File: src/rtl/rel_compare_iter_if.sv
`default_nettype none
// ============================================================================
//  Module      : rel_compare_iter_if
//  Description : Request/response bundle for the iterative relational compare
//                unit. Carries the operand request (valid/ready, a, b, op,
//                is_signed) and the result response (valid/ready, result,
//                z, n, op_err).
//  Modports    : master - request producer / result consumer
//                slave  - the compare unit itself
//  Revision    : 1.0 - initial release
// ============================================================================
interface rel_compare_iter_if #(
    parameter int WIDTH = 32
);
    // request channel
    logic             in_valid;
    logic             in_ready;
    logic [WIDTH-1:0] a;
    logic [WIDTH-1:0] b;
    logic [2:0]       op;
    logic             is_signed;

    // response channel
    logic             out_valid;
    logic             out_ready;
    logic             result;
    logic             z;
    logic             n;
    logic             op_err;

    modport master (
        output in_valid, a, b, op, is_signed, out_ready,
        input  in_ready, out_valid, result, z, n, op_err
    );

    modport slave (
        input  in_valid, a, b, op, is_signed, out_ready,
        output in_ready, out_valid, result, z, n, op_err
    );
endinterface
`default_nettype wire

File: src/rtl/rel_compare_iter.sv
`default_nettype none
// ============================================================================
//  Module      : rel_compare_iter
//  Description : Iterative multi-mode relational compare (EQ/NE/LT/LE/GT/GE,
//                signed or unsigned). Walks the operands CHUNK bits per cycle
//                from the MSB end, optionally stopping at the first differing
//                chunk, and returns the predicate plus z (a==b) and n (a<b).
//  Ports       : clk    - clock
//                rst_n  - synchronous active-low reset
//                bus    - rel_compare_iter_if.slave (request + response)
//  Revision    : 1.0 - initial release
// ============================================================================
module rel_compare_iter #(
    parameter int WIDTH      = 32,
    parameter int CHUNK      = 8,
    parameter int EARLY_EXIT = 1
) (
    input  wire logic          clk,
    input  wire logic          rst_n,
    rel_compare_iter_if.slave  bus
);

    localparam int c_n_chunks = WIDTH / CHUNK;
    localparam int c_idx_w    = (c_n_chunks > 1) ? $clog2(c_n_chunks) : 1;
    localparam logic [c_idx_w-1:0] c_last_idx = c_idx_w'(c_n_chunks - 1);

    localparam logic [1:0] c_st_idle = 2'd0;
    localparam logic [1:0] c_st_busy = 2'd1;
    localparam logic [1:0] c_st_done = 2'd2;

    localparam logic [2:0] c_op_eq = 3'd0;
    localparam logic [2:0] c_op_ne = 3'd1;
    localparam logic [2:0] c_op_lt = 3'd2;
    localparam logic [2:0] c_op_le = 3'd3;
    localparam logic [2:0] c_op_gt = 3'd4;
    localparam logic [2:0] c_op_ge = 3'd5;

    logic [1:0]         r_state;
    logic [1:0]         w_next_state;
    logic               w_in_ready;
    logic               w_out_valid;
    logic               w_accept;

    // Operands are stored biased and shifted left one chunk per cycle, so the
    // chunk under test is always the top CHUNK bits.
    logic [WIDTH-1:0]   r_a;
    logic [WIDTH-1:0]   r_b;
    logic [WIDTH-1:0]   w_bias;
    logic [2:0]         r_op;
    logic [c_idx_w-1:0] r_idx;
    logic               r_gt;
    logic               r_lt;

    logic               r_result;
    logic               r_z;
    logic               r_n;
    logic               r_op_err;

    logic [CHUNK-1:0]   w_ca;
    logic [CHUNK-1:0]   w_cb;
    logic               w_chunk_gt;
    logic               w_chunk_lt;
    logic               w_fin_gt;
    logic               w_fin_lt;
    logic               w_eq;
    logic               w_last;
    logic               w_finish;
    logic               w_pred;

    // ------------------------------------------------------------------
    // FSM: state register
    // ------------------------------------------------------------------
    always_ff @(posedge clk) begin
        if (!rst_n) begin
            r_state <= c_st_idle;
        end else begin
            r_state <= w_next_state;
        end
    end

    // ------------------------------------------------------------------
    // FSM: next-state logic
    // ------------------------------------------------------------------
    always_comb begin
        w_next_state = r_state;
        case (r_state)
            c_st_idle: if (w_accept)      w_next_state = c_st_busy;
            c_st_busy: if (w_finish)      w_next_state = c_st_done;
            c_st_done: if (bus.out_ready) w_next_state = c_st_idle;
            default:                      w_next_state = c_st_idle;
        endcase
    end

    // ------------------------------------------------------------------
    // FSM: output decode
    // ------------------------------------------------------------------
    always_comb begin
        w_in_ready  = 1'b0;
        w_out_valid = 1'b0;
        case (r_state)
            c_st_idle: w_in_ready  = 1'b1;
            c_st_done: w_out_valid = 1'b1;
            default: ;
        endcase
    end

    assign w_accept = bus.in_valid & w_in_ready;

    // Flipping the MSB maps two's-complement order onto unsigned order.
    assign w_bias = WIDTH'(bus.is_signed) << (WIDTH - 1);

    // ------------------------------------------------------------------
    // Chunk compare
    // ------------------------------------------------------------------
    assign w_ca       = r_a[WIDTH-1 -: CHUNK];
    assign w_cb       = r_b[WIDTH-1 -: CHUNK];
    assign w_chunk_gt = (w_ca > w_cb);
    assign w_chunk_lt = (w_ca < w_cb);

    // Once a difference has been recorded it dominates every later chunk.
    assign w_fin_gt = (r_gt | r_lt) ? r_gt : w_chunk_gt;
    assign w_fin_lt = (r_gt | r_lt) ? r_lt : w_chunk_lt;
    assign w_eq     = ~w_fin_gt & ~w_fin_lt;

    assign w_last   = (r_idx == c_last_idx);
    assign w_finish = w_last | ((EARLY_EXIT != 0) & (w_chunk_gt | w_chunk_lt));

    always_comb begin
        w_pred = 1'b0;
        case (r_op)
            c_op_eq: w_pred = w_eq;
            c_op_ne: w_pred = ~w_eq;
            c_op_lt: w_pred = w_fin_lt;
            c_op_le: w_pred = w_fin_lt | w_eq;
            c_op_gt: w_pred = w_fin_gt;
            c_op_ge: w_pred = w_fin_gt | w_eq;
            default: w_pred = 1'b0;
        endcase
    end

    // ------------------------------------------------------------------
    // Datapath registers
    // ------------------------------------------------------------------
    always_ff @(posedge clk) begin
        if (!rst_n) begin
            r_a      <= '0;
            r_b      <= '0;
            r_op     <= '0;
            r_idx    <= '0;
            r_gt     <= 1'b0;
            r_lt     <= 1'b0;
            r_result <= 1'b0;
            r_z      <= 1'b0;
            r_n      <= 1'b0;
            r_op_err <= 1'b0;
        end else begin
            case (r_state)
                c_st_idle: begin
                    if (w_accept) begin
                        r_a   <= bus.a ^ w_bias;
                        r_b   <= bus.b ^ w_bias;
                        r_op  <= bus.op;
                        r_idx <= '0;
                        r_gt  <= 1'b0;
                        r_lt  <= 1'b0;
                    end
                end
                c_st_busy: begin
                    r_a   <= r_a << CHUNK;
                    r_b   <= r_b << CHUNK;
                    r_idx <= r_idx + c_idx_w'(1);
                    r_gt  <= w_fin_gt;
                    r_lt  <= w_fin_lt;
                    if (w_finish) begin
                        r_result <= w_pred;
                        r_z      <= w_eq;
                        r_n      <= w_fin_lt;
                        r_op_err <= r_op[2] & r_op[1];
                    end
                end
                default: ;
            endcase
        end
    end

    assign bus.in_ready  = w_in_ready;
    assign bus.out_valid = w_out_valid;
    assign bus.result    = r_result;
    assign bus.z         = r_z;
    assign bus.n         = r_n;
    assign bus.op_err    = r_op_err;

endmodule
`default_nettype wire

File: src/flat_wrapper.sv
// flat-port wrapper written by rule: the top's interface ports become plain ports
module rel_compare_iter_flat 
#(
    parameter int WIDTH      = 32,
    parameter int CHUNK      = 8,
    parameter int EARLY_EXIT = 1
)
  (clk, rst_n, bus_in_valid, bus_a, bus_b, bus_op, bus_is_signed, bus_out_ready, bus_in_ready, bus_out_valid, bus_result, bus_z, bus_n, bus_op_err);
  rel_compare_iter_if #(.WIDTH(WIDTH)) bus_i ();
  input  wire logic clk;
  input  wire logic rst_n;
  input wire logic [$bits(bus_i.in_valid)-1:0] bus_in_valid;
  input wire logic [$bits(bus_i.a)-1:0] bus_a;
  input wire logic [$bits(bus_i.b)-1:0] bus_b;
  input wire logic [$bits(bus_i.op)-1:0] bus_op;
  input wire logic [$bits(bus_i.is_signed)-1:0] bus_is_signed;
  input wire logic [$bits(bus_i.out_ready)-1:0] bus_out_ready;
  output wire logic [$bits(bus_i.in_ready)-1:0] bus_in_ready;
  output wire logic [$bits(bus_i.out_valid)-1:0] bus_out_valid;
  output wire logic [$bits(bus_i.result)-1:0] bus_result;
  output wire logic [$bits(bus_i.z)-1:0] bus_z;
  output wire logic [$bits(bus_i.n)-1:0] bus_n;
  output wire logic [$bits(bus_i.op_err)-1:0] bus_op_err;
  assign bus_i.in_valid = bus_in_valid;
  assign bus_i.a = bus_a;
  assign bus_i.b = bus_b;
  assign bus_i.op = bus_op;
  assign bus_i.is_signed = bus_is_signed;
  assign bus_i.out_ready = bus_out_ready;
  assign bus_in_ready = bus_i.in_ready;
  assign bus_out_valid = bus_i.out_valid;
  assign bus_result = bus_i.result;
  assign bus_z = bus_i.z;
  assign bus_n = bus_i.n;
  assign bus_op_err = bus_i.op_err;
  rel_compare_iter #(.WIDTH(WIDTH), .CHUNK(CHUNK), .EARLY_EXIT(EARLY_EXIT)) u_core (.clk(clk), .rst_n(rst_n), .bus(bus_i));
endmodule
File: config.mk
export PLATFORM = ihp-sg13g2
export DESIGN_NAME = rel_compare_iter_flat
export DESIGN_NICKNAME = d
export VERILOG_FILES = /design/src/rtl/rel_compare_iter_if.sv /design/src/rtl/rel_compare_iter.sv /design/src/flat_wrapper.sv
export SDC_FILE = /design/constraint.sdc
export NUM_CORES = 1
export LEC_CHECK = 0
export ABC_AREA = 1
export BUFFER_PORTS_ARGS = -buffer_cell sg13g2_buf_4
export CELL_PAD_IN_SITES_DETAIL_PLACEMENT = 1
export CELL_PAD_IN_SITES_GLOBAL_PLACEMENT = 1
export CORE_AREA = 22 22 149 152
export CTS_BUF_LIST = sg13g2_buf_2
export DETAILED_ROUTE_END_ITERATION = 8
export DIE_AREA = 0 0 171 174
export GPL_TIMING_DRIVEN = 0
export PLACE_DENSITY_LB_ADDON = 0.15
export RECOVER_POWER = 50
export SLEW_MARGIN = 0
export SYNTH_ARGS = -nofsm -noshare
export SYNTH_HDL_FRONTEND = slang
export SYNTH_SLANG_ARGS = --single-unit
File: constraint.sdc
create_clock -name clk -period 1.5 [get_ports clk]
set_input_delay 0.375 -clock clk [delete_from_list [all_inputs] [get_ports clk]]
set_output_delay 0.375 -clock clk [all_outputs]
set_load 0.005 [all_outputs]
* Yosys cells after proc, flatten, opt, wreduce, memory -nomap -nowiden
Cells that the tools add are included.
** Word-level totals
- Input bits :: 72
- Word-level logic and storage cells :: 63
- Register bits after elaboration :: 77
- Output and inout port bits :: 6
** Operators by class
- Reductions and logical operators :: 7
- Magnitude comparators :: 2
- Equality and inequality tests :: 11
- Bitwise operators :: 13
- $add $sub $neg :: 1
- Multiplexer cells :: 18
** Operators with widths (number)
- case mux 32 bit (2 select lines) :: 2
- two-way mux 32 bit :: 2
- XOR 32 bit :: 2
- > comparator 8 bit :: 1
- < comparator 8 bit :: 1
- two-way mux 2 bit :: 4
- equality test 3 x 2 -> 1 bit, second input constant :: 2
- equality test 3 bit, second input constant :: 2
- case mux 1 bit (6 select lines) :: 1
- case mux 2 bit (3 select lines) :: 1
- AND reduction 2 bit :: 3
- two-way mux 1 bit :: 5
- OR 1 bit :: 5
- equality test 2 bit, second input constant :: 2
- inequality test 2 x 1 -> 1 bit, second input constant :: 2
- case mux 1 bit (2 select lines) :: 2
- case mux 2 bit (2 select lines) :: 1
- AND 1 bit :: 3
- equality test 3 x 1 -> 1 bit, second input constant :: 1
- logical NOT 3 bit :: 1
- inverter 1 bit :: 3
- AND reduction 3 bit :: 1
- adder 2 x 1 -> 2 bit, second input constant :: 1
- equality test 2 x 1 -> 1 bit, second input constant :: 1
- other kinds (3) :: 3

* Logic depth before layout (Yosys ltp)
Gate-level depths: netlist of run 1.
- Depth in word-level cells :: 6
- Depth in mapped cells :: 14
- Gate-level depth less buffers :: 14

* Least setup slack after synthesis of run 1
No wires, ideal clock.
- Kind :: input -> register
- Start point :: input bus_in_valid
- End point :: register u_core.r_b[18]
- Path slack :: 413 ps
- Setup time :: 124 ps
- Arrival time :: 963 ps
- Data required time :: 1376 ps
- Stages :: 6
- Path buffers :: 2
- Path through :: inv_1 a21oi_1 buf_1 buf_2 o21ai_1 a21oi_1
** Between the ends
- Longest elaborated chain between the ends :: 3
** Ends and longest elaborated chain
- start, declared :: RTL line flat_wrapper.sv:12 : input wire logic [$bits(bus_i.in_valid)-1:0] bus_in_valid;
- AND 1 bit :: RTL line rel_compare_iter.sv:107 : assign w_accept = bus.in_valid & w_in_ready;
- inequality test 2 x 1 -> 1 bit (no line)
- AND reduction 2 bit (no line)
- end signal, assigned :: RTL line rel_compare_iter.sv:161 : r_b <= bus.b ^ w_bias;
- end signal, assigned :: RTL line rel_compare_iter.sv:170 : r_b <= r_b << CHUNK;
- end, declared :: RTL line rel_compare_iter.sv:47 : logic [WIDTH-1:0] r_b;
No other way between the ends.
A chain may end at the register's enable or synchronous reset.

* Worst setup path after layout of run 1
- Start point :: register u_core.r_state[0]
- End point :: register u_core.r_b[25]
** Between the ends
- Longest elaborated chain between the ends :: 5
- Elaborated cells between the ends (all ways) :: 8
- Those cells by class :: 2 x eq/ne; 2 x mux; 1 x bitwise; 3 x reduce/logical
** Ends and longest elaborated chain
- start, declared :: RTL line rel_compare_iter.sv:38 : logic [1:0] r_state;
- start signal, assigned :: RTL line rel_compare_iter.sv:75 : r_state <= c_st_idle;
- start signal, assigned :: RTL line rel_compare_iter.sv:77 : r_state <= w_next_state;
- logical NOT 2 bit :: RTL line rel_compare_iter.sv:100, rel_compare_iter.sv:157
- two-way mux 1 bit :: RTL line rel_compare_iter.sv:100 : case (r_state)
- AND 1 bit :: RTL line rel_compare_iter.sv:107
- inequality test 2 x 1 -> 1 bit (no line)
- AND reduction 2 bit (no line)
Several ways; a longest one is shown, not always the timed one.

==> results of run 1 <==
-- how the worst max path moves through the flow --
stage,depth (start not counted),slack (ps),endpoint,from
4_1_cts,10,30,u_core.r_b[21],u_core.r_state[0]
5_1_grt,8,0.5,u_core.r_b[25],u_core.r_state[0]
3_3_place_gp,7,20,u_core.r_b[30],bus_in_valid
6_report,8,100,u_core.r_b[25],u_core.r_state[0]
2_1_floorplan,6,410,u_core.r_b[18],bus_in_valid
3_5_place_dp,9,-220,u_core.r_b[30],bus_in_valid
-- cell type report --
type	count	share of cell area
buffer	32	0.02650
clock buffer	17	0.01681
clock inverter	3	0.001780
inverter	32	0.02136
multi-input combinational	316	0.3133
sequential	77	0.4114
tie	77	0.06092
timing repair buffer	108	0.1479
-- placed cells by master, fill, tap and decap left out --
cell type and n:
xor2_1 2, inv_1 25, buf_1 52, dlygate4sd2_1 6, a21oi_1 103, a221oi_1 1, nor2_1 28, nand2_2 13
o21ai_1 57, nand3_1 3, inv_2 9, and2_1 2, a21oi_2 2, tiehi 77, buf_2 27, nor2b_2 1
buf_4 72, nand2b_1 3, nand2_1 24, dfrbpq_2 1, inv_4 1, nor2b_1 48, nand4_1 1, nor2_2 4
nor3_1 3, dfrbpq_1 76, a22oi_1 21
-- logic make-up after synthesis --
group,after synthesis,share of synthesized area
other cells,1,0.001023
buf+inv,64,0.06190
flops,77,0.5318
simple gates,130,0.1591
xor+xnor,2,0.004093
compound gates,184,0.2421
-- sequential cells by signal, indices dropped and copies added (netlist names) --
register and flops:
u_core.r_a 32, u_core.r_gt 1, u_core.bus.n 1, u_core.bus.result 1, u_core.r_op 3, u_core.r_lt 1
u_core.r_b 32, u_core.r_state 2, u_core.r_idx 2, u_core.bus.op_err 1, u_core.bus.z 1
-- what timing repair did --
action / in CTS / in global routing
resized for setup: 5 / 5
endpoints found under the setup margin: 19 / 30
endpoints found under the hold margin: 0 / 0
-- report_power, final --
part | total (mW) | internal, mW | switching, mW
combinational | 0.709 | 0.306 | 0.403
clock | 0.676 | 0.227 | 0.449
sequential | 3.08 | 2.99 | 0.0862
total | 4.46 | 3.52 | 0.938
-- tightest hold or removal path, cell delays in order --
cell     delay (ps)
buf_4            60
a22oi_1          80
nor2_1           40
-- stage by stage --
stage	utilization	setup slack, ps
after floorplan	-	412.9
after global placement	0.5372	23.44
after detailed placement	0.5515	-216.7
after CTS	0.5627	32.92
after global routing	0.5633	0.4856
final	0.5633	104.6
-- layer usage --
metal   wire length, um  share of wire  track usage  vias to the layer above
Metal5                0              0            0                        -
Metal4              245          0.014            0                        0
Metal3             7320           0.43       0.1237                       32
Metal2             9619           0.56       0.2044                     1592
Metal1                -              -            -                     1942
==> implementation parameters, run 1 <==
Parameter                              Value

Critical path
  Bufs and invs on worst path    5
  Maximum fanout encountered on the critical timing path    8
  Crit end category    flop
  Setup Crit Path Kind    reg2reg
  Arrival time reported for the critical path endpoint    ~1600 ps
  Worst R2R Path Depth    8
  R2R setup slack    roughly 100 ps
  Peak per-stage delay on the critical path    about 220 ps
  Critical path startpoint category    flop
  Family with the most delay on the worst path    buffers and inverters
  Most frequent cell on the critical path    buf_1
  Worst reg2reg startpoint    u_core.r_state[0]
  Required time worst endpoint    1690 ps
  CP cell instances    inv_1, a21oi_2, buf_1, buf_1, buf_2, buf_1, o21ai_1, a21oi_1
  Cell at the slowest stage of the critical path    dfrbpq_2
  Terminus of the critical flop-to-flop path    u_core.r_b[25]

Clock tree
  Clock network latency to the later pin of the worst-skew pair    320 ps
  Maximum clock insertion buffer count    2
  Deepest level of the CTS H-tree    4
  Post-CTS Setup Inserts    0
  CTS Root Buffer Type    buf_2
  Clock buffer count from CTS    17
  Number of sinks on the clock net    77
  Post-cts hold buffer count    0
  CTS tree    built
  Clock transition at the register clock pins on the worst setup and hold paths after CTS    70 ps

Place
  Final Wtd Congestion    between 0.5 and 0.6
  Post-detail-place hpwl    14.03 mm
  Cell area reported after detailed placement    8981 um2
  Dpl cells    between 600 and 700
  PortBufs    76

Floorplanning
  Well-tap cell count    0
  Number of cell rows    34
  Horizontal extent of the die    about 170 um
  DIE AREA    29750 um2
  Starting density of the core    0.4356
  Height of the die    between 150 and 200 um
  Area of the core region    16290 um2
  Number of top-level pins    slightly below 80

Finish
  Count of inserted antenna diode cells    0
  Register area    3774 um2
  Area growth from synthesis to final layout    29.31%
  Count of nets after finishing    733
  Design area    9174 um2
  Footprint of the multi-input gates    approximately 2900 um2
  Share of post-route cells with drive strength above 1    0.1964
  Fillcell total    roughly 1100
  Non-filler cells, final    662

Power and ir drop
  Worst ir drop on vdd    11240 uV
  LEAKAGE    426.3 nW
  Power per cell area    486.3 nW/um2
  Design Power    around 4.5 mW

Detailed routing
  Total via count after detailed routing    3566
  Via-to-Cell Ratio    5.387
  Drt pass-1 iters    4
  DRT iter0 DRCs    approximately 150
  Total wirelength of the detailed-routed design    17.18 mm
  Antenna-violating nets left    0
  Detailed-route wire length per cell    25.96 um
  Remaining design rule violation count    0

Synthesis
  Synth Register Bits    77
  Top-count cell post-synth    a21oi_1
  Top cells by area in the synthesized netlist    dfrbpq_1 (53%), a21oi_1 (13%), o21ai_1 (7.3%)
  Top_reg_cell synth    dfrbpq_1
  Sequential share of the synthesized area    0.5318
  Cell area after synthesis    roughly 7100 um2
  Synthesized netlist cell count    about 460
  Number of unique standard cell types used by synthesis    24
  Mean instance size in the synthesized netlist    ~15 um2
  Commonest cells post-synth    a21oi_1 (104), dfrbpq_1 (77), o21ai_1 (57)
  Top cell type by total area after synthesis    dfrbpq_1
  Number of warnings printed during yosys synthesis    1
  Fraction of post-synthesis cell area in the top cell type by area    0.5318

Hold path
  Hold endpoint    u_core.r_a[4]
  Path category of the worst min-delay check    in2reg
  Hold path cells    3
  Startpoint of the lowest-slack hold path    bus_a[4]

Timing
  Max-fanout violation count    1
  Tightest slew margin relative to the limit    0.9054
  Setup repair after global routing missed its margin    false
  Final-layout setup total negative slack    0 ps
  Final min period    1395 ps
  Final setup viols    0
  Fin. Hold Viols    0
  Pin slew with the least headroom to its limit    237.3 ps
  Maximum operating frequency    716.6 MHz
  Final period utilization    0.9303
  Setup clock skew after layout    10.92 ps
  Worst hold margin    about 250 ps
  Final max-slew violation count    0

Status
  Status    finished with violations
  Violated checks    max-fanout violations

Run
  Reported max-cap violation count    0

Global route
  Via count of the first global-routing pass    4067
  Global-route wire length before repair    26.89 mm
  Gr usage total    0.07994
  Total global routing overflow    0
  Initial antenna violation count    0
  Pin count of the biggest net entering global routing    17
No activity file was read; power rests on OpenSTA's default activity.
==> run 2, diff against run 1 <==
==> constraint.sdc (replaced) <==
create_clock -name clk -period 1.4 [get_ports clk]
set_input_delay 0.35 -clock clk [delete_from_list [all_inputs] [get_ports clk]]
set_output_delay 0.35 -clock clk [all_outputs]
set_load 0.005 [all_outputs]
==> implementation parameters, run 2 (same netlist as run 1, synthesis figures left out) <==
Parameter                              Value

Status
  Status    finished with violations
  Violated checks    max-fanout violations

Detailed routing
  Detailed-route wire length per cell    25.95 um (about the same)
  Total wirelength of the detailed-routed design    17.23 mm (+0.29%)
  Via-to-Cell Ratio    5.402 (+0.29%)
  Drt pass-1 iters    4 (unchanged)
  Remaining design rule violation count    0 (unchanged)
  Total via count after detailed routing    3587 (+0.59%)
  Antenna-violating nets left    0 (unchanged)
  DRT iter0 DRCs    175 (+16%)

Floorplanning
  Number of top-level pins    78 (unchanged)
  Horizontal extent of the die    171 um (unchanged)
  Area of the core region    16290 um2 (unchanged)
  Number of cell rows    34 (unchanged)
  DIE AREA    29750 um2 (unchanged)
  Starting density of the core    0.4356 (unchanged)
  Well-tap cell count    0 (unchanged)
  Height of the die    174 um (unchanged)

Timing
  Worst hold margin    225.4 ps (-25.03 ps)
  Setup repair after global routing missed its margin    false
  Pin slew with the least headroom to its limit    239.2 ps (+1.940 ps)
  Maximum operating frequency    772.5 MHz (+7.8%)
  Setup clock skew after layout    9.673 ps (-1.246 ps)
  Final min period    1295 ps (-100.9 ps)
  Final setup viols    0 (unchanged)
  Final max-slew violation count    0 (unchanged)
  Final period utilization    0.9247 (-0.005624)
  Final-layout setup total negative slack    0 ps (unchanged)
  Tightest slew margin relative to the limit    0.9046 (about the same)
  Max-fanout violation count    1 (unchanged)
  Fin. Hold Viols    0 (unchanged)

Hold path
  Hold endpoint    u_core.r_a[4]
  Startpoint of the lowest-slack hold path    bus_a[4]
  Path category of the worst min-delay check    in2reg
  Hold path cells    3 (unchanged)

Finish
  Area growth from synthesis to final layout    29.92%
  Count of inserted antenna diode cells    0 (unchanged)
  Commonest cells after routing, fill and taps aside    a21oi_1 (102), tiehi (77), dfrbpq_1 (76)
  Largest registers    u_core.r_a: 32 flops, u_core.r_b: 32 flops, u_core.r_op: 3 flops
  Fillcell total    1131 (unchanged)
  Most common cell after layout, fill and taps aside    a21oi_1
  Share of post-route cells with drive strength above 1    0.1988 (+0.002421)
  Count of nets after finishing    735 (+0.27%)

Critical path
  Arrival time reported for the critical path endpoint    1500 ps (-90 ps)
  Terminus of the critical flop-to-flop path    u_core.r_b[21]
  Required time worst endpoint    1600 ps (-90 ps)
  Critical path startpoint category    flop
  Worst reg2reg startpoint    u_core.r_state[0]
  Worst R2R Path Depth    10 (+2)
  Setup Crit Path Kind    reg2reg
  Crit end category    flop
  Maximum fanout encountered on the critical timing path    8 (unchanged)
  R2R setup slack    110 ps (about the same)

Run
  Reported max-cap violation count    0 (unchanged)

Global route
  Initial antenna violation count    0 (unchanged)
  Gr usage total    0.07987 (about the same)
  Pin count of the biggest net entering global routing    17 (unchanged)
  Total global routing overflow    0 (unchanged)
  Global-route wire length before repair    26.87 mm (about the same)
  Via count of the first global-routing pass    4080 (+0.32%)

Power and ir drop
  Worst ir drop on vdd    12050 uV (+7.2%)
  LEAKAGE    423.9 nW (-0.56%)
  Design Power    4.786 mW (+7.3%)
  Power per cell area    519.2 nW/um2 (+6.8%)

Clock tree
  Clock transition at the register clock pins on the worst setup and hold paths after CTS    70 ps (about the same)
  Clock network latency to the later pin of the worst-skew pair    320 ps (about the same)
  Deepest level of the CTS H-tree    4 (unchanged)
  Maximum clock insertion buffer count    2 (unchanged)
  Post-cts hold buffer count    0 (unchanged)
  Number of sinks on the clock net    77 (unchanged)
  CTS tree    built
  CTS Root Buffer Type    buf_2
  Clock buffer count from CTS    17 (unchanged)

Place
  PortBufs    76 (unchanged)
  Post-detail-place hpwl    14.03 mm (unchanged)
  Final Wtd Congestion    0.5180 (unchanged)
==> run 2: cell count changes in the layout (fill, tap and decap cells not counted), sizes merged <==
cell         change
dlygate4sd1      +2
buf              +2
dlygate4sd2      -2
==> run 2: how the worst max path moves through the flow <==
stage,start,to,slack [ps]
6_report,u_core.r_state[0],u_core.r_b[21],110
3_5_place_dp,u_core.r_state[0],u_core.r_b[21],-300
3_3_place_gp,bus_in_valid,u_core.r_b[30],-50
2_1_floorplan,bus_in_valid,u_core.r_b[18],340
5_1_grt,u_core.r_state[0],u_core.r_b[28],6
4_1_cts,u_core.r_state[0],u_core.r_b[25],8
==> run 2: layout make-up <==
cell class,instances,area (um2),area share
Buffer,32,239.5,0.02598
Clock buffer,17,154.2,0.01673
Clock inverter,3,16.33,0.001772
Inverter,32,196.0,0.02126
Multi-Input combinational cell,316,2883,0.3128
Sequential cell,77,3774,0.4094
Tie cell,77,558.8,0.06063
Timing Repair Buffer,110,1395,0.1514
==> run 2: through the flow <==
step                      instances  cell area (um2)  setup slack [ps]    util
after floorplan                 534             7646             337.8       -
after global placement          610             8749            -51.56  0.5372
after detailed placement        642             8981            -295.1  0.5515
after CTS                       662             9179             8.249  0.5636
after global routing            664             9217             6.459  0.5660
final                           664             9217             105.5  0.5660
==> run 2: what timing repair did <==
item	CTS	global route
pin swaps	0	2
endpoints found under the setup margin	44	47
setup buffers	0	2
gates resized for setup	9	7
==> run 2: report_power, final <==
group | internal, mW | total, mW | switching (mW)
Combinational | 0.333 | 0.769 | 0.436
Clock | 0.243 | 0.719 | 0.476
Sequential | 3.20 | 3.30 | 0.0931
Total | 3.78 | 4.79 | 1.00
==> run 2: worst max-delay path, cell delays in order (launching register included) <==
cell	delay (ps)
dfrbpq_2	210
inv_1	50
nor2_1	50
buf_1	90
buf_4	130
buf_2	120
buf_8	100
buf_2	90
buf_4	110
a21oi_1	100
a21oi_1	100
==> run 2: per-layer routing <==
layer	up-vias	track usage	wire (um)
Metal1	1946	-	-
Metal2	1612	0.2032	9796
Metal3	27	0.1244	7296
Metal4	2	0	134
Metal5	-	0	7
==> run 3, diff against run 2 <==
--- a/config.mk
+++ b/config.mk
@@ -5,16 +5,15 @@
 export SDC_FILE = /design/constraint.sdc
 export NUM_CORES = 1
 export LEC_CHECK = 0
-export ABC_AREA = 1
 export BUFFER_PORTS_ARGS = -buffer_cell sg13g2_buf_4
 export CELL_PAD_IN_SITES_DETAIL_PLACEMENT = 1
 export CELL_PAD_IN_SITES_GLOBAL_PLACEMENT = 1
-export CORE_AREA = 22 22 149 152
+export CORE_AREA = 22 22 151 154
 export CTS_BUF_LIST = sg13g2_buf_2
 export DETAILED_ROUTE_END_ITERATION = 8
-export DIE_AREA = 0 0 171 174
+export DIE_AREA = 0 0 173 176
 export GPL_TIMING_DRIVEN = 0
-export PLACE_DENSITY_LB_ADDON = 0.15
+export PLACE_DENSITY = 0.83
 export RECOVER_POWER = 50
 export SLEW_MARGIN = 0
 export SYNTH_ARGS = -nofsm -noshare
==> implementation parameters, run 3 <==
Parameter                              Value

Global route
  Pin count of the biggest net entering global routing    17 (unchanged)
  Total global routing overflow    0 (unchanged)
  Initial antenna violation count    0 (unchanged)
  Via count of the first global-routing pass    4157 (+1.9%)
  Global-route wire length before repair    28.84 mm (+7.3%)
  Gr usage total    0.08434 (+0.004471)

Critical path
  Critical path startpoint category    flop
  Bufs and invs on worst path    5 (-2)
  Peak per-stage delay on the critical path    230 ps (+20 ps)
  Arrival time reported for the critical path endpoint    1510 ps (about the same)
  Family with the most delay on the worst path    buffers and inverters
  Most frequent cell on the critical path    buf_2
  Setup Crit Path Kind    reg2reg
  Maximum fanout encountered on the critical timing path    8 (unchanged)
  CP cell instances    o21ai_1, buf_2, buf_2, buf_2, buf_1, buf_4, a21oi_1, nor2_1
  Required time worst endpoint    1600 ps (about the same)
  Cell at the slowest stage of the critical path    dfrbpq_1
  Crit end category    flop

Detailed routing
  Via-to-Cell Ratio    5.554 (+2.8%)
  Uppermost layer routed    Metal4
  Drt pass-1 iters    4 (unchanged)
  DRT iter0 DRCs    191 (+9.1%)
  Remaining design rule violation count    0 (unchanged)
  Length of routed Metal3 wiring    7.555 mm (+3.5%)
  WL Metal4    507 um (+280%)
  Detailed-route wire length per cell    26.82 um (+3.3%)
  Total wirelength of the detailed-routed design    18.64 mm (+8.2%)
  DRT Metal2 WL    10.58 mm (+8.0%)
  Antenna-violating nets left    0 (unchanged)
  Total via count after detailed routing    3860 (+7.6%)

Status
  Violated checks    max-fanout violations
  Status    finished with violations

Timing
  Setup repair after global routing missed its margin    false
  Final max-slew violation count    0 (unchanged)
  Final setup viols    0 (unchanged)
  Final-layout setup total negative slack    0 ps (unchanged)
  Max-fanout violation count    1 (unchanged)
  Setup clock skew after layout    13.39 ps (+3.714 ps)
  Pin slew with the least headroom to its limit    238.0 ps (-1.250 ps)
  Tightest slew margin relative to the limit    0.9051 (about the same)
  Maximum operating frequency    761.0 MHz (-1.5%)
  Final period utilization    0.9386 (+0.01390)
  Fin. Hold Viols    0 (unchanged)
  Final min period    1314 ps (+19.46 ps)
  Worst hold margin    192.4 ps (-32.99 ps)
  Slack of the critical path    86.02 ps (-19.46 ps)

Synthesis
  Cell area after synthesis    7263 um2 (+2.4%)
  Synth Register Bits    77 (unchanged)
  Sequential share of the synthesized area    0.5194 (-0.01236)
  Number of unique standard cell types used by synthesis    28 (+17%)
  Fraction of post-synthesis cell area in the top cell type by area    0.5194 (-0.01236)
  Mean instance size in the synthesized netlist    14.85 um2 (-4.1%)
  Synthesized netlist cell count    489 (+6.8%)
  Top cell type by total area after synthesis    dfrbpq_1
  Top_reg_cell synth    dfrbpq_1
  Commonest cells post-synth    a21oi_1 (108), nand2_1 (108), dfrbpq_1 (77)
  Number of warnings printed during yosys synthesis    1 (unchanged)
  Top cells by area in the synthesized netlist    dfrbpq_1 (52%), a21oi_1 (13%), nand2_1 (11%)

Power and ir drop
  Power per cell area    513.6 nW/um2 (-1.1%)
  Worst ir drop on vdd    7012 uV (-42%)
  LEAKAGE    416.0 nW (-1.9%)

Run
  Reported max-cap violation count    0 (unchanged)

Floorplanning
  Number of cell rows    34 (unchanged)
  Height of the die    176 um (+1.1%)
  DIE AREA    30450 um2 (+2.3%)
  Number of top-level pins    78 (unchanged)
  Area of the core region    16530 um2 (+1.5%)
  Horizontal extent of the die    173 um (+1.2%)
  Well-tap cell count    0 (unchanged)
  Starting density of the core    0.4393 (+0.003705)

Clock tree
  Clock buffer count from CTS    17 (unchanged)
  Clock network latency to the later pin of the worst-skew pair    330 ps (about the same)
  Number of sinks on the clock net    77 (unchanged)
  Clock transition at the register clock pins on the worst setup and hold paths after CTS    60 ps (about the same)
  CTS Root Buffer Type    buf_2
  Maximum clock insertion buffer count    2 (unchanged)
  CTS tree    built
  Deepest level of the CTS H-tree    4 (unchanged)
  Post-cts hold buffer count    0 (unchanged)

Place
  Final Wtd Congestion    0.5331 (+2.9%)
  Cell area reported after detailed placement    9150 um2 (+1.9%)
  Worst slack at placement    -332.6 ps (-37.50 ps)
  Post-detail-place hpwl    15.45 mm (+10%)
  PortBufs    76 (unchanged)

Finish
  Count of inserted antenna diode cells    0 (unchanged)
  Most common cell after layout, fill and taps aside    a21oi_1
  Fillcell total    1205 (+6.5%)
  Commonest cells after routing, fill and taps aside    a21oi_1 (109), nand2_1 (107), dfrbpq_1 (77), tiehi (77), buf_4 (72)
  Count of nets after finishing    766 (+4.2%)
  Largest registers    u_core.r_a: 32 flops, u_core.r_b: 32 flops, u_core.r_op: 3 flops
  Design area    9375 um2 (+1.7%)
  Area growth from synthesis to final layout    29.08%
  Share of post-route cells with drive strength above 1    0.1583 (-0.04052)
  Utilization of the core after routing    0.5671 (+0.001100)

Hold path
  Path category of the worst min-delay check    in2reg
==> run 3: changes by cell type in the layout (fill, tap and decap cells not counted), sizes merged, moves of 3 or more <==
cell,change
nand2,+71
nor2,+38
nor2b,-39
nand2b,+4
o21ai,-46
buf,+4
xnor2,+8
a21oi,+4
inv,-25
a21o,+3
==> run 3: cell families (layout without fill, tap and decap cells) <==
family                    after synthesis  in the layout  share of synthesized area
buffers and inverters                  43            173                    0.04422
xor gates and xnor gates               10             10                    0.01999
other                                   1             77                  0.0009993
DFF                                    77             77                     0.5194
and+or+nand+nor                       213            213                     0.2246
AOI/OAI and AO/OA                     144            144                     0.1883
muxes                                   1              1                   0.002498
==> run 3: what timing repair did <==
action | CTS | global route
setup buffers | 0 | 2
gates resized for setup | 4 | 14
endpoints found under the setup margin | 30 | 57
pin swaps | 0 | 1
==> run 3: worst reg2reg max path, delay by kind of cell, from the launching register on <==
family | cells | stage delay (ps)
AOI/OAI and AO/OA | 2 | 210
and+or+nand+nor | 1 | 90
DFF | 1 | 230
buffers and inverters | 5 | 670
==> run 3: power by group <==
group	switching, mW	internal [mW]	total [mW]
Combinational	0.476	0.350	0.825
Sequential	0.0816	3.18	3.26
Clock	0.490	0.243	0.733
Total	1.05	3.77	4.82
==> run 3: layer usage <==
metal   track usage  up-vias
Metal3       0.1201       67
Metal1            -     2025
Metal4     0.003303        0
Metal5            0        -
Metal2       0.2285     1768
==> run 3: final cells by class <==
type / instances / area (um2) / area share
sequential: 77 / 3772 / 0.4024
multi-input combinational: 368 / 3161 / 0.3371
timing repair buffer: 110 / 1388 / 0.1481
tie: 77 / 558.8 / 0.05961
buffer: 36 / 286.7 / 0.03058
clock buffer: 17 / 154.2 / 0.01645
inverter: 7 / 38.10 / 0.004064
clock inverter: 3 / 16.33 / 0.001742
==> run 3: final timing paths <==
| check | cells after the start | slack, ps | endpoint | from |
|---|---|---|---|---|
| min reg2reg | 2 | 310 | u_core.r_a[31] | u_core.r_a[23] |
| min | 3 | 190 | u_core.r_op[0] | bus_op[0] |
| max reg2reg | 8 | 90 | u_core.r_b[30] | u_core.r_state[0] |
| max | 8 | 90 | u_core.r_b[30] | u_core.r_state[0] |
==> run 3: metrics by stage <==
stage	power (mW)	std cells
detailed placement	4.106	673
finish	4.815	695
global placement	4.020	641
global route	5.010	695
floorplan	3.735	565
CTS	4.809	693
